### src/rtl/dsp_svf_multi_pkg.sv
// ---------------------------------------------------------------------------
// dsp_svf_multi_pkg
// Shared types and constants for the multi-channel state-variable filter:
// default fixed-point format, per-channel mode encodings, the sequencer
// state enum, and the saturation bounds used by the multiplier and adder.
// ---------------------------------------------------------------------------
package dsp_svf_multi_pkg;

    localparam int DEF_BITS = 16;
    localparam int DEF_FRAC = 12;
    localparam int DEF_CH   = 4;

    typedef enum logic [1:0] {
        MODE_LP    = 2'd0,
        MODE_HP    = 2'd1,
        MODE_BP    = 2'd2,
        MODE_NOTCH = 2'd3
    } mode_e;

    // One channel takes four steps (LPU, HPU, BPU, WR); DONE publishes the frame.
    typedef enum logic [2:0] {
        S_IDLE = 3'd0,
        S_LPU  = 3'd1,
        S_HPU  = 3'd2,
        S_BPU  = 3'd3,
        S_WR   = 3'd4,
        S_DONE = 3'd5
    } state_e;

    // Largest value representable in a signed word of the given width.
    function automatic int sat_max(input int bits);
        return (1 <<< (bits - 1)) - 1;
    endfunction

    // Smallest value representable in a signed word of the given width.
    function automatic int sat_min(input int bits);
        return -(1 <<< (bits - 1));
    endfunction

endpackage

### src/rtl/dsp_svf_multi_if.sv
// ---------------------------------------------------------------------------
// dsp_svf_multi_if
// Frame bus of the multi-channel state-variable filter.
//   in_valid/in_ready : frame handshake (source -> filter)
//   sig_in/cutoff/damp: CH packed signed words, channel k at [k*BITS +: BITS]
//   mode              : CH packed 2-bit mode codes, channel k at [k*2 +: 2]
//   sig_out           : CH packed signed filtered samples
//   out_valid         : one-cycle pulse, sig_out carries a new frame
//   overrun           : sticky, a frame was offered while the filter was busy
//   dbg_state         : sequencer state, for observation only
//
// Handshake: a frame transfers on a rising clk edge where in_valid and
// in_ready are both high. in_ready depends only on the filter's own state,
// never on in_valid. The source may raise or drop in_valid at will; a frame
// offered while in_ready is low is not taken and flags overrun. out_valid has
// no back-pressure: the sink must take sig_out while out_valid is high, and
// sig_out then holds until the next frame completes.
// ---------------------------------------------------------------------------
interface dsp_svf_multi_if #(
    parameter int BITS = 16,
    parameter int CH   = 4
);
    import dsp_svf_multi_pkg::*;

    logic                 in_valid;
    logic                 in_ready;
    logic [CH*BITS-1:0]   sig_in;
    logic [CH*BITS-1:0]   cutoff;
    logic [CH*BITS-1:0]   damp;
    logic [CH*2-1:0]      mode;
    logic [CH*BITS-1:0]   sig_out;
    logic                 out_valid;
    logic                 overrun;
    state_e               dbg_state;

    modport master (
        output in_valid, sig_in, cutoff, damp, mode,
        input  in_ready, sig_out, out_valid, overrun, dbg_state
    );

    modport slave (
        input  in_valid, sig_in, cutoff, damp, mode,
        output in_ready, sig_out, out_valid, overrun, dbg_state
    );

endinterface

### src/rtl/dsp_mult.sv
// ---------------------------------------------------------------------------
// dsp_mult
// Fixed-point signed multiply: p = sat((a*b) >>> FRAC).
// The product is kept at full 2*BITS width before the arithmetic shift so no
// intermediate wrap can occur; the shifted result is clamped to BITS.
//   a_i, b_i : signed operands, BITS wide
//   p_o      : signed saturated product, BITS wide
// ---------------------------------------------------------------------------
module dsp_mult
    import dsp_svf_multi_pkg::*;
#(
    parameter int BITS = DEF_BITS,
    parameter int FRAC = DEF_FRAC
) (
    input  logic signed [BITS-1:0] a_i,
    input  logic signed [BITS-1:0] b_i,
    output logic signed [BITS-1:0] p_o
);
    localparam int PW = 2 * BITS;

    logic signed [PW-1:0] prod;
    logic signed [PW-1:0] shifted;

    assign prod    = PW'(a_i) * PW'(b_i);
    assign shifted = prod >>> FRAC;

    always_comb begin
        p_o = shifted[BITS-1:0];
        if (shifted > PW'(sat_max(BITS))) begin
            p_o = BITS'(sat_max(BITS));
        end else if (shifted < PW'(sat_min(BITS))) begin
            p_o = BITS'(sat_min(BITS));
        end
    end

endmodule

### src/rtl/dsp_sat_add.sv
// ---------------------------------------------------------------------------
// dsp_sat_add
// Saturating three-term adder: y = sat(a +/- b - c).
// The sum is formed in BITS+2 bits, enough for any combination of three
// BITS-wide operands, and clamped once at the end. sub_b_i negates b, which
// lets the high-pass step compute in - lp - q*bp with a single clamp.
//   a_i, b_i, c_i : signed operands, BITS wide
//   sub_b_i       : 1 subtracts b instead of adding it
//   y_o           : signed saturated result, BITS wide
// ---------------------------------------------------------------------------
module dsp_sat_add
    import dsp_svf_multi_pkg::*;
#(
    parameter int BITS = DEF_BITS
) (
    input  logic signed [BITS-1:0] a_i,
    input  logic signed [BITS-1:0] b_i,
    input  logic signed [BITS-1:0] c_i,
    input  logic                   sub_b_i,
    output logic signed [BITS-1:0] y_o
);
    localparam int SW = BITS + 2;

    logic signed [SW-1:0] b_x;
    logic signed [SW-1:0] sum;

    assign b_x = sub_b_i ? -SW'(b_i) : SW'(b_i);
    assign sum = SW'(a_i) + b_x - SW'(c_i);

    always_comb begin
        y_o = sum[BITS-1:0];
        if (sum > SW'(sat_max(BITS))) begin
            y_o = BITS'(sat_max(BITS));
        end else if (sum < SW'(sat_min(BITS))) begin
            y_o = BITS'(sat_min(BITS));
        end
    end

endmodule

### src/rtl/dsp_svf_multi.sv
// ---------------------------------------------------------------------------
// dsp_svf_multi
// CH-channel Chamberlin state-variable filter with per-channel cutoff (f),
// damping (q) and output mode (LP/HP/BP/NOTCH). All channels share one
// multiplier and one saturating adder; a sequencer walks every channel
// through LPU -> HPU -> BPU -> WR and then publishes the frame in DONE.
//   clk : system clock
//   rst : synchronous, active-high reset; aborts any frame in progress
//   bus : frame bus (slave side), see dsp_svf_multi_if
// Latency: frame accepted at cycle 0, out_valid at cycle 4*CH+1, in_ready
// back at cycle 4*CH+2.
// ---------------------------------------------------------------------------
module dsp_svf_multi
    import dsp_svf_multi_pkg::*;
#(
    parameter int BITS = DEF_BITS,
    parameter int FRAC = DEF_FRAC,
    parameter int CH   = DEF_CH
) (
    input  logic           clk,
    input  logic           rst,
    dsp_svf_multi_if.slave bus
);
    localparam int CW = $clog2(CH) + 1;
    // Array index width; a single-channel build still needs one bit.
    localparam int IW = (CH > 1) ? $clog2(CH) : 1;

    typedef logic signed [BITS-1:0] smp_t;

    // Sequencer
    state_e         state_q, state_d;
    logic [CW-1:0]  ch_q, ch_d;
    logic [IW-1:0]  idx;
    logic           last_ch;
    logic           accept;

    // Captured frame
    smp_t           in_q   [CH];
    smp_t           f_q    [CH];
    smp_t           damp_q [CH];
    mode_e          mode_q [CH];

    // Filter state and working values of the channel in flight
    smp_t           lp_q [CH];
    smp_t           bp_q [CH];
    smp_t           lp_new_q;
    smp_t           hp_q;
    smp_t           bp_new_q;

    // Outputs collected per channel, published together
    smp_t               out_buf_q [CH];
    logic [CH*BITS-1:0] sig_out_q;
    logic [CH*BITS-1:0] sig_out_nxt;
    logic               overrun_q;

    // Shared arithmetic
    smp_t           mul_a, mul_b, mul_p;
    smp_t           add_a, add_b, add_c, add_y;
    logic           add_sub_b;
    smp_t           wr_val;

    assign idx     = ch_q[IW-1:0];
    assign last_ch = (ch_q == CW'(CH - 1));
    assign accept  = (state_q == S_IDLE) && bus.in_valid;

    // -----------------------------------------------------------------------
    // Sequencer
    // -----------------------------------------------------------------------
    always_ff @(posedge clk) begin
        if (rst) begin
            state_q <= S_IDLE;
            ch_q    <= '0;
        end else begin
            state_q <= state_d;
            ch_q    <= ch_d;
        end
    end

    always_comb begin
        state_d = state_q;
        ch_d    = ch_q;
        case (state_q)
            S_IDLE: begin
                if (bus.in_valid) begin
                    state_d = S_LPU;
                    ch_d    = '0;
                end
            end
            S_LPU:  state_d = S_HPU;
            S_HPU:  state_d = S_BPU;
            S_BPU:  state_d = S_WR;
            S_WR: begin
                if (last_ch) begin
                    state_d = S_DONE;
                end else begin
                    state_d = S_LPU;
                    ch_d    = ch_q + 1'b1;
                end
            end
            S_DONE: state_d = S_IDLE;
            default: state_d = S_IDLE;
        endcase
    end

    // -----------------------------------------------------------------------
    // Operand steering for the shared multiplier and adder
    //   LPU: lp' = lp + f*bp
    //   HPU: hp  = in - lp' - q*bp
    //   BPU: bp' = bp + f*hp
    //   WR : notch = hp + lp' (adder is otherwise idle here)
    // -----------------------------------------------------------------------
    always_comb begin
        mul_a     = '0;
        mul_b     = '0;
        add_a     = '0;
        add_b     = '0;
        add_c     = '0;
        add_sub_b = 1'b0;
        case (state_q)
            S_LPU: begin
                mul_a = f_q[idx];
                mul_b = bp_q[idx];
                add_a = lp_q[idx];
                add_b = mul_p;
            end
            S_HPU: begin
                mul_a     = damp_q[idx];
                mul_b     = bp_q[idx];
                add_a     = in_q[idx];
                add_b     = lp_new_q;
                add_sub_b = 1'b1;
                add_c     = mul_p;
            end
            S_BPU: begin
                mul_a = f_q[idx];
                mul_b = hp_q;
                add_a = bp_q[idx];
                add_b = mul_p;
            end
            S_WR: begin
                add_a = hp_q;
                add_b = lp_new_q;
            end
            default: ;
        endcase
    end

    dsp_mult #(
        .BITS (BITS),
        .FRAC (FRAC)
    ) u_mult (
        .a_i (mul_a),
        .b_i (mul_b),
        .p_o (mul_p)
    );

    dsp_sat_add #(
        .BITS (BITS)
    ) u_add (
        .a_i     (add_a),
        .b_i     (add_b),
        .c_i     (add_c),
        .sub_b_i (add_sub_b),
        .y_o     (add_y)
    );

    // Channel output selected by its mode; only meaningful in WR.
    always_comb begin
        wr_val = lp_new_q;
        case (mode_q[idx])
            MODE_LP:    wr_val = lp_new_q;
            MODE_HP:    wr_val = hp_q;
            MODE_BP:    wr_val = bp_new_q;
            MODE_NOTCH: wr_val = add_y;
            default:    wr_val = lp_new_q;
        endcase
    end

    // Full output word with the channel being written merged in, so the last
    // WR can load every channel into sig_out at once.
    always_comb begin
        sig_out_nxt = '0;
        for (int k = 0; k < CH; k++) begin
            if (idx == IW'(k)) begin
                sig_out_nxt[k*BITS +: BITS] = wr_val;
            end else begin
                sig_out_nxt[k*BITS +: BITS] = out_buf_q[k];
            end
        end
    end

    // -----------------------------------------------------------------------
    // Datapath registers
    // -----------------------------------------------------------------------
    always_ff @(posedge clk) begin
        if (rst) begin
            for (int k = 0; k < CH; k++) begin
                in_q[k]      <= '0;
                f_q[k]       <= '0;
                damp_q[k]    <= '0;
                mode_q[k]    <= MODE_LP;
                lp_q[k]      <= '0;
                bp_q[k]      <= '0;
                out_buf_q[k] <= '0;
            end
            lp_new_q  <= '0;
            hp_q      <= '0;
            bp_new_q  <= '0;
            sig_out_q <= '0;
            overrun_q <= 1'b0;
        end else begin
            if (bus.in_valid && (state_q != S_IDLE)) begin
                overrun_q <= 1'b1;
            end
            if (accept) begin
                for (int k = 0; k < CH; k++) begin
                    in_q[k]   <= bus.sig_in[k*BITS +: BITS];
                    f_q[k]    <= bus.cutoff[k*BITS +: BITS];
                    damp_q[k] <= bus.damp[k*BITS +: BITS];
                    mode_q[k] <= mode_e'(bus.mode[k*2 +: 2]);
                end
            end
            case (state_q)
                S_LPU: lp_new_q <= add_y;
                S_HPU: hp_q     <= add_y;
                S_BPU: bp_new_q <= add_y;
                S_WR: begin
                    lp_q[idx]      <= lp_new_q;
                    bp_q[idx]      <= bp_new_q;
                    out_buf_q[idx] <= wr_val;
                    if (last_ch) begin
                        sig_out_q <= sig_out_nxt;
                    end
                end
                default: ;
            endcase
        end
    end

    assign bus.in_ready  = (state_q == S_IDLE);
    assign bus.out_valid = (state_q == S_DONE);
    assign bus.sig_out   = sig_out_q;
    assign bus.overrun   = overrun_q;
    assign bus.dbg_state = state_q;

endmodule

### src/flat_wrapper.sv
// flat-port wrapper written by rule: the top's interface ports become plain ports
module dsp_svf_multi_flat import dsp_svf_multi_pkg::*;
#(
    parameter int BITS = DEF_BITS,
    parameter int FRAC = DEF_FRAC,
    parameter int CH   = DEF_CH
)
  (clk, rst, bus_in_valid, bus_sig_in, bus_cutoff, bus_damp, bus_mode, bus_in_ready, bus_sig_out, bus_out_valid, bus_overrun, bus_dbg_state);
  dsp_svf_multi_if #(.BITS(BITS), .CH(CH)) bus_i ();
  input  logic clk;
  input  logic rst;
  input wire logic [$bits(bus_i.in_valid)-1:0] bus_in_valid;
  input wire logic [$bits(bus_i.sig_in)-1:0] bus_sig_in;
  input wire logic [$bits(bus_i.cutoff)-1:0] bus_cutoff;
  input wire logic [$bits(bus_i.damp)-1:0] bus_damp;
  input wire logic [$bits(bus_i.mode)-1:0] bus_mode;
  output wire logic [$bits(bus_i.in_ready)-1:0] bus_in_ready;
  output wire logic [$bits(bus_i.sig_out)-1:0] bus_sig_out;
  output wire logic [$bits(bus_i.out_valid)-1:0] bus_out_valid;
  output wire logic [$bits(bus_i.overrun)-1:0] bus_overrun;
  output wire logic [$bits(bus_i.dbg_state)-1:0] bus_dbg_state;
  assign bus_i.in_valid = bus_in_valid;
  assign bus_i.sig_in = bus_sig_in;
  assign bus_i.cutoff = bus_cutoff;
  assign bus_i.damp = bus_damp;
  assign bus_i.mode = bus_mode;
  assign bus_in_ready = bus_i.in_ready;
  assign bus_sig_out = bus_i.sig_out;
  assign bus_out_valid = bus_i.out_valid;
  assign bus_overrun = bus_i.overrun;
  assign bus_dbg_state = bus_i.dbg_state;
  dsp_svf_multi #(.BITS(BITS), .FRAC(FRAC), .CH(CH)) u_core (.clk(clk), .rst(rst), .bus(bus_i));
endmodule
### config.mk
export PLATFORM = asap7
export DESIGN_NAME = dsp_svf_multi_flat
export DESIGN_NICKNAME = d
export VERILOG_FILES = /design/src/rtl/dsp_svf_multi_pkg.sv /design/src/rtl/dsp_svf_multi_if.sv /design/src/rtl/dsp_mult.sv /design/src/rtl/dsp_sat_add.sv /design/src/rtl/dsp_svf_multi.sv /design/src/flat_wrapper.sv
export SDC_FILE = /design/constraint.sdc
export NUM_CORES = 2
export LEC_CHECK = 0
export BUFFER_PORTS_ARGS = -buffer_cell BUFx2_ASAP7_75t_R
export CAP_MARGIN = 20
export CORE_MARGIN = 3
export CORE_UTILIZATION = 52
export CORNER = WC
export DETAILED_ROUTE_END_ITERATION = 8
export PLACE_DENSITY = 0.81
export SYNTH_ARGS = -nofsm -noshare
export SYNTH_HDL_FRONTEND = slang
export SYNTH_HIERARCHICAL = 1
export SYNTH_MINIMUM_KEEP_SIZE = 0
export SYNTH_SLANG_ARGS = --single-unit
### constraint.sdc
# times in ps, capacitances in fF
create_clock -name clk -period 3190 [get_ports clk]
set_input_delay 159.5 -clock clk [delete_from_list [all_inputs] [get_ports clk]]
set_output_delay 159.5 -clock clk [all_outputs]
set_load 1 [all_outputs]
==> Yosys cells after proc, flatten, opt, wreduce, memory -nomap -nowiden <==
Memories as Yosys holds them, arrays and structs flattened. A register that Yosys moved wholly into a read port is not among the register bits.
Index checks and enable logic that the tools add are counted.
{ "classes": {"n_bitwise": 16, "reduce_logical": 14, "n_mul": 1, "div_mod_pow": 0, "n_eq_ne": 11, "muxes": 63, "magnitude_cmp": 4, "shift": 0, "addsub": 4} }
{ "op_table": {"columns": ["operator", "count"], "rows": [
  ["$mux 16", 20],
  ["$pmux 16 s4", 2],
  ["$pmux 16 s2", 3],
  ["$reduce_or 16->1", 3],
  ["$mux 2", 19],
  ["$mul 16x16->32", 1],
  ["$gt 20x16->1 const B", 1],
  ["$lt 20x16->1 const B", 1],
  ["$add 16x18->18", 1],
  ["$gt 18x16->1 const B", 1],
  ["$lt 18x16->1 const B", 1],
  ["$mux 18", 1],
  ["$neg 16->18", 1],
  ["$sub 18x16->18", 1],
  ["$or 1x1->1", 16],
  ["$pmux 3 s5", 1],
  ["$mux 1", 12],
  ["$mux 3", 4],
  ["$eq 3x2->1 const B", 3],
  ["$eq 3x3->1 const B", 2],
  ["$pmux 3 s2", 1],
  ["$reduce_or 2->1", 3],
  ["$eq 2x2->1 const B", 2],
  ["$ne 2x2->1 const B", 2],
  ["other kinds (10)", 11]
]} }
{ "totals": {"n_memories": 7, "out_inout_bits": 70, "ram_bits": 392, "romBits": 0, "reg_bits": 55, "word_cells": 126, "inputBits": 203, "latch_bits": 0} }
{ "mem_list": {"columns": ["name", "depth", "width", "read_ports", "rd_ports_with_merged_regs", "wr", "line", "text"], "rows": [
  ["u_core.bp_q", 4, 16, 1, 1, 4, "dsp_svf_multi.sv:45", "smp_t bp_q [CH];"],
  ["u_core.damp_q", 4, 16, 1, 1, 4, "dsp_svf_multi.sv:40", "smp_t damp_q [CH];"],
  ["u_core.f_q", 4, 16, 1, 1, 4, "dsp_svf_multi.sv:39", "smp_t f_q [CH];"],
  ["u_core.in_q", 4, 16, 1, 1, 4, "dsp_svf_multi.sv:38", "smp_t in_q [CH];"],
  ["u_core.lp_q", 4, 16, 1, 1, 4, "dsp_svf_multi.sv:44", "smp_t lp_q [CH];"],
  ["u_core.out_buf_q", 4, 16, 4, 4, 4, "dsp_svf_multi.sv:51", "smp_t out_buf_q [CH];"],
  ["1 more memories", null, null, null, null, null, null, null]
]} }

==> Longest topological paths before layout <==
{ "depth": {"word_depth": 17, "depth_mapped": 59, "ltp_nobuf": 50} }

==> Modules after synthesis <==
Netlist, hierarchy kept.
{ "modules_own_cells": {"columns": ["mod", "seq_area_each_um2", "cells_each", "n_inst", "area_each_um2"], "rows": [
  ["dsp_svf_multi", 144.925, 2778, 1, 346.027],
  ["dsp_mult", 0.000, 1388, 1, 146.544],
  ["dsp_sat_add", 0.000, 267, 1, 30.428]
]} }

==> Worst setup path after synthesis <==
Ideal clock, no wire load.
{ "synth_timing": {"kind": "flip-flop to flip-flop", "startpoint": "register (tool-made name)", "endpoint": "register u_core.sig_out_q[56], in the netlist u_core/bus.sig_out[56], read port of u_core.out_buf_q", "setup_time_ps": 8.5, "t_required_ps": 3181.5, "arrival_ps": 2915.4, "slack_ps": 266.1, "n_path_buf": 9, "period_less_slack_ps": 2923.9, "stages_incl_launch_ff": 59, "path_cell_list": "DFFHQNx1 -> BUFx4f -> BUFx2 -> BUFx2 -> NAND2x1 -> OA211x2 -> NOR2x1 -> OAI22x1 -> BUFx6f -> XNOR2x2 -> XNOR2x2 -> AND2x2 -> BUFx2 -> OA21x2 -> AO21x1 -> NAND2x1 -> INVx1 -> FAx1 -> (+23 left out) -> AND2x2 -> AO21x1 -> AO21x1 -> XNOR2x2 -> FAx1 -> XNOR2x2 -> AND3x1 -> AND2x2 -> OA211x2 -> OA21x2 -> BUFx2 -> OR3x1 -> OA211x2 -> OR3x1 -> OA21x2 -> OA33x2 -> AO32x1 -> BUFx2"} }
{ "synth_lines": {"columns": ["element", "line", "text"], "rows": [
  ["to (decl)", "dsp_svf_multi.sv:52", "logic [CH*BITS-1:0] sig_out_q;"]
]} }

==> reports/qor_table.md <==
| Item | Reported | Unit |
| --- | --- | --- |
| Starting utilization of the core area | 52.8 | % |
| Synth unique cells | 47 | - |
| Number of global-route vias before repair | 33000 | - |
| Outcome | finished, final reports clean | - |
| Maximum vdd drop | 0.000580 | V |
| Unrepaired setup endpoints after global routing | false | - |
| Leading register cell type out of synthesis | DFFHQNx1 | - |
| Number of core rows | 116 | - |
| CTS sink count | 497 | - |
| Worst path slowest cell | FAx1 | - |
| Worst setup slack after placement | 122 | ps |
| Clk slew on worst S/H paths | 28 | ps |
| Final-stage net count | 4742 | - |
| Final Skew | 26.1 | ps |
| Number of standard cells in the final layout excluding fillers | 4608 | - |
| Number of buffers on the longest clock path | 3 | - |
| Ys async rst share | 0 | % |
| Final setup slack of the worst path | 77.1 | ps |
| GRT overflow | 0 | - |
| CTS tree | done | - |
| Vertical die dimension | 37.7 | µm |
| Crit start category | register | - |
| Period minus WS final | 3113 | ps |
| Share of the clock period used by the worst path after layout | 97.6 | % |
| Via count | 37400 | - |
| CTS Hold Buffers Added | 0 | - |
| Number of search-and-repair iterations in the first detailed-routing pass | 7 | - |
| Area of the placeable core | 991 | µm² |
| I/O Pins | 273 | - |
| Detailed placer's ending HPWL | 9470 | µm |
| Clock root buffer | BUFx8 | - |
| Number of nets with antenna violations after routing | 0 | - |
| Post-Route Setup TNS | 0 | ps |
| M4 wire len | 2270 | µm |
| Vias per std cell | 8.11 | - |
| Timing-limited maximum frequency | 321 | MHz |
| Max-capacitance violation count | 0 | - |
| Most used cell along the critical path | MAJx2 | - |
| Worst-Skew Late Latency | 160 | ps |
| Power per unit of standard cell area | 711 | nW/µm² |
| Hold WC Path Type | input pin to register | - |
| Gr usage total | 10.1 | % |
| Total Power Consumption | 0.000379 | W |
| Average detailed-routed wire length per instance | 2.72 | µm |
| Worst-case headroom to the max-slew limit | 11.7 | % |
| Total Routed Length | 12500 | µm |
| Die width | 37.7 | µm |
| Largest net degree at the start of global routing | 108 | - |
| Routability-driven placement congestion ratio | 0.634 | - |
| Full die area | 1420 | µm² |
| Initial detailed-routing violation count | 1235 | - |
| Synth-to-layout area growth | 1.85 | % |
| Global-route wire length before repair | 18700 | µm |
| Number of slew-limit violations in the final report | 0 | - |
| CTS Buf Count | 28 | - |
| Delay of the slowest critical-path stage | 178 | ps |
| Post-synthesis register bit count | 497 | - |
| Required @ worst endpoint | 3331 | ps |
| M2 Routed Length | 4060 | µm |
| Post-CTS resize count | 0 | - |
| Share of post-route cells with drive strength above 1 | 32.8 | % |
| Type of destination of the critical path | register | - |
| Cell Count Post-Placement | 4556 | - |
| # diodes | 0 | - |
| Netlist Area Pre-Place | 523 | µm² |
| Hold violation count in the final report | 0 | - |
| Number of buffers inserted by post-CTS setup repair | 0 | - |
| Warnings, synthesis | 35 | - |
| Port Buffer Count | 272 | - |
| Net count after synthesis | 4880 | - |
| Worst slew pin tran | 283 | ps |
| Post-synthesis area per instance | 0.118 | µm² |
| Gate Count Post-Synth | 4433 | - |
| Critical path peak fanout | 37 | - |
| Data arrival at the endpoint of the critical path | 3254 | ps |
| M3 routed WL | 5840 | µm |
| Category of the most critical setup path | register to register | - |
| DRC violation count after routing | 0 | - |
| Sequential share of the synthesized area | 27.7 | % |
| Setup Viol. Count Final | 0 | - |
| H-tree Lvls | 1 | - |
| Static Leak | 7490 | nW |
## cell usage in the layout (no fill, tap or decap), types with 91 or more instances in the layout
master / Yosys / routed
BUFx2: 502 / 320
AO22x1: 202 / 202
NOR2x1: 148 / 148
OR3x1: 139 / 139
OA211x2: 286 / 286
FAx1: 244 / 244
NAND2x1: 262 / 262
XNOR2x2: 91 / 91
OAI21x1: 116 / 116
INVx1: 820 / 817
AND2x2: 280 / 280
OA21x2: 98 / 98
AND3x1: 104 / 104
AO21x1: 175 / 175
DFFHQNx1: 497 / 494
## report_power, final
| group | internal (W) | leakage (nW) | switching (W) | total [W] |
|---|---|---|---|---|
| Clock | 0.0000576 | 251 | 0.0000537 | 0.000111 |
| Combinational | 0.0000445 | 5940 | 0.0000521 | 0.000103 |
| Sequential | 0.000157 | 1290 | 0.00000619 | 0.000165 |
## cell families (layout without fill, tap and decap cells)
logic type | after synthesis | count (layout) | share of synthesized area, %
xor gates and xnor gates | 184 | 184 | 5.66
buffers and inverters | 1335 | 1219 | 14.1
and+or+nand+nor | 1083 | 1083 | 18.6
AOI/OAI and AO/OA | 1029 | 1029 | 22.9
adders and majority gates | 305 | 305 | 11.1
DFF | 497 | 497 | 27.7
## Yosys cell counts, types with 18 or more instances
cell type  number  area (µm²)
NOR2x1        148        12.9
BUFx2         502        36.6
AND2x2        280        24.5
AOI21x1        18        2.10
OR4x1          20        2.04
AO21x1        175        15.3
AND4x1         18        1.84
FAx1          244        49.8
AND5x1         18        2.10
OR2x2          73        6.39
MAJx2          61        8.00
OA211x2       286        33.4
NAND2x1       262        22.9
XNOR2x2        91        14.6
OAI21x1       116        13.5
XOR2x2         85        13.6
AO22x1        202        26.5
DFFHQNx1      497         145
INVx1         820        35.9
AO32x1         62        7.23
OA21x2         98        10.0
OR3x1         139        12.2
OAI22x1        23        3.35
AND3x1        104        9.10
## through the flow
step	area, µm²	hold WS [ps]	util [%]
floorplan	523	74.8	-
global placement	520	77.6	52.4
detailed placement	520	78.3	52.4
CTS	533	22.8	53.7
global route	533	20.1	53.7
finish	533	29.9	53.7
## flip-flops by register name, summed over array words and instances, names as in the netlist, named ones only
name	flops
u_core/bp_new_q	16
u_core/lp_new_q	16
u_core/mode_q	8
u_core/damp_q	64
u_core/out_buf_q	48
u_core/f_q	64
u_core/hp_q	16
u_core/lp_q	64
u_core/bus.dbg_state	3
u_core/in_q	64
u_core/bus.sig_out	64
u_core/bus.overrun	1
u_core/bp_q	64
u_core/ch_q	3
## cell type report
type / count / area, µm²
fillers: 4706 / 458
multi-input cells: 2601 / 304
flip-flops and latches: 497 / 145
inverters: 823 / 36.2
repair buffers: 344 / 26.0
clock buffers: 43 / 10.8
well taps: 291 / 8.49
clock inverters: 9 / 2.06
## metal layers
metal / part of all wire [%] / vias up / GRT usage [%]
M1: - / 13400 / -
M2: 32 / 20300 / 22.9
M3: 47 / 3334 / 19.6
M4: 18 / 305 / 4.96
M5: 2.8 / 11 / 1.76
M6: 0.032 / 0 / 0
M7: 0 / - / 0
## worst paths after layout
| kind | start | end | slack [ps] | cells past startpoint |
|---|---|---|---|---|
| setup / recovery | u_core/bus.dbg_state[0] | u_core/bus.sig_out[62] | 77 | 47 |
| hold / removal | bus_cutoff[42] | u_core/f_q[2][10] | 30 | 2 |
| setup reg to reg | u_core/bus.dbg_state[0] | u_core/bus.sig_out[62] | 77 | 47 |
| hold reg to reg | u_core/bp_q[3][11] | u_core/bp_q[3][11] | 80 | 1 |
## critical path, delay by kind of cell (launching register included)
| family | cells | cell delay [ps] |
|---|---|---|
| adders and majority gates | 12 | 918 |
| and+or+nand+nor | 8 | 476 |
| xor gates and xnor gates | 3 | 174 |
| DFF | 1 | 108 |
| AOI/OAI and AO/OA | 15 | 830 |
| buffers and inverters | 9 | 564 |
Note: power is estimated with default switching activity, not from simulation.
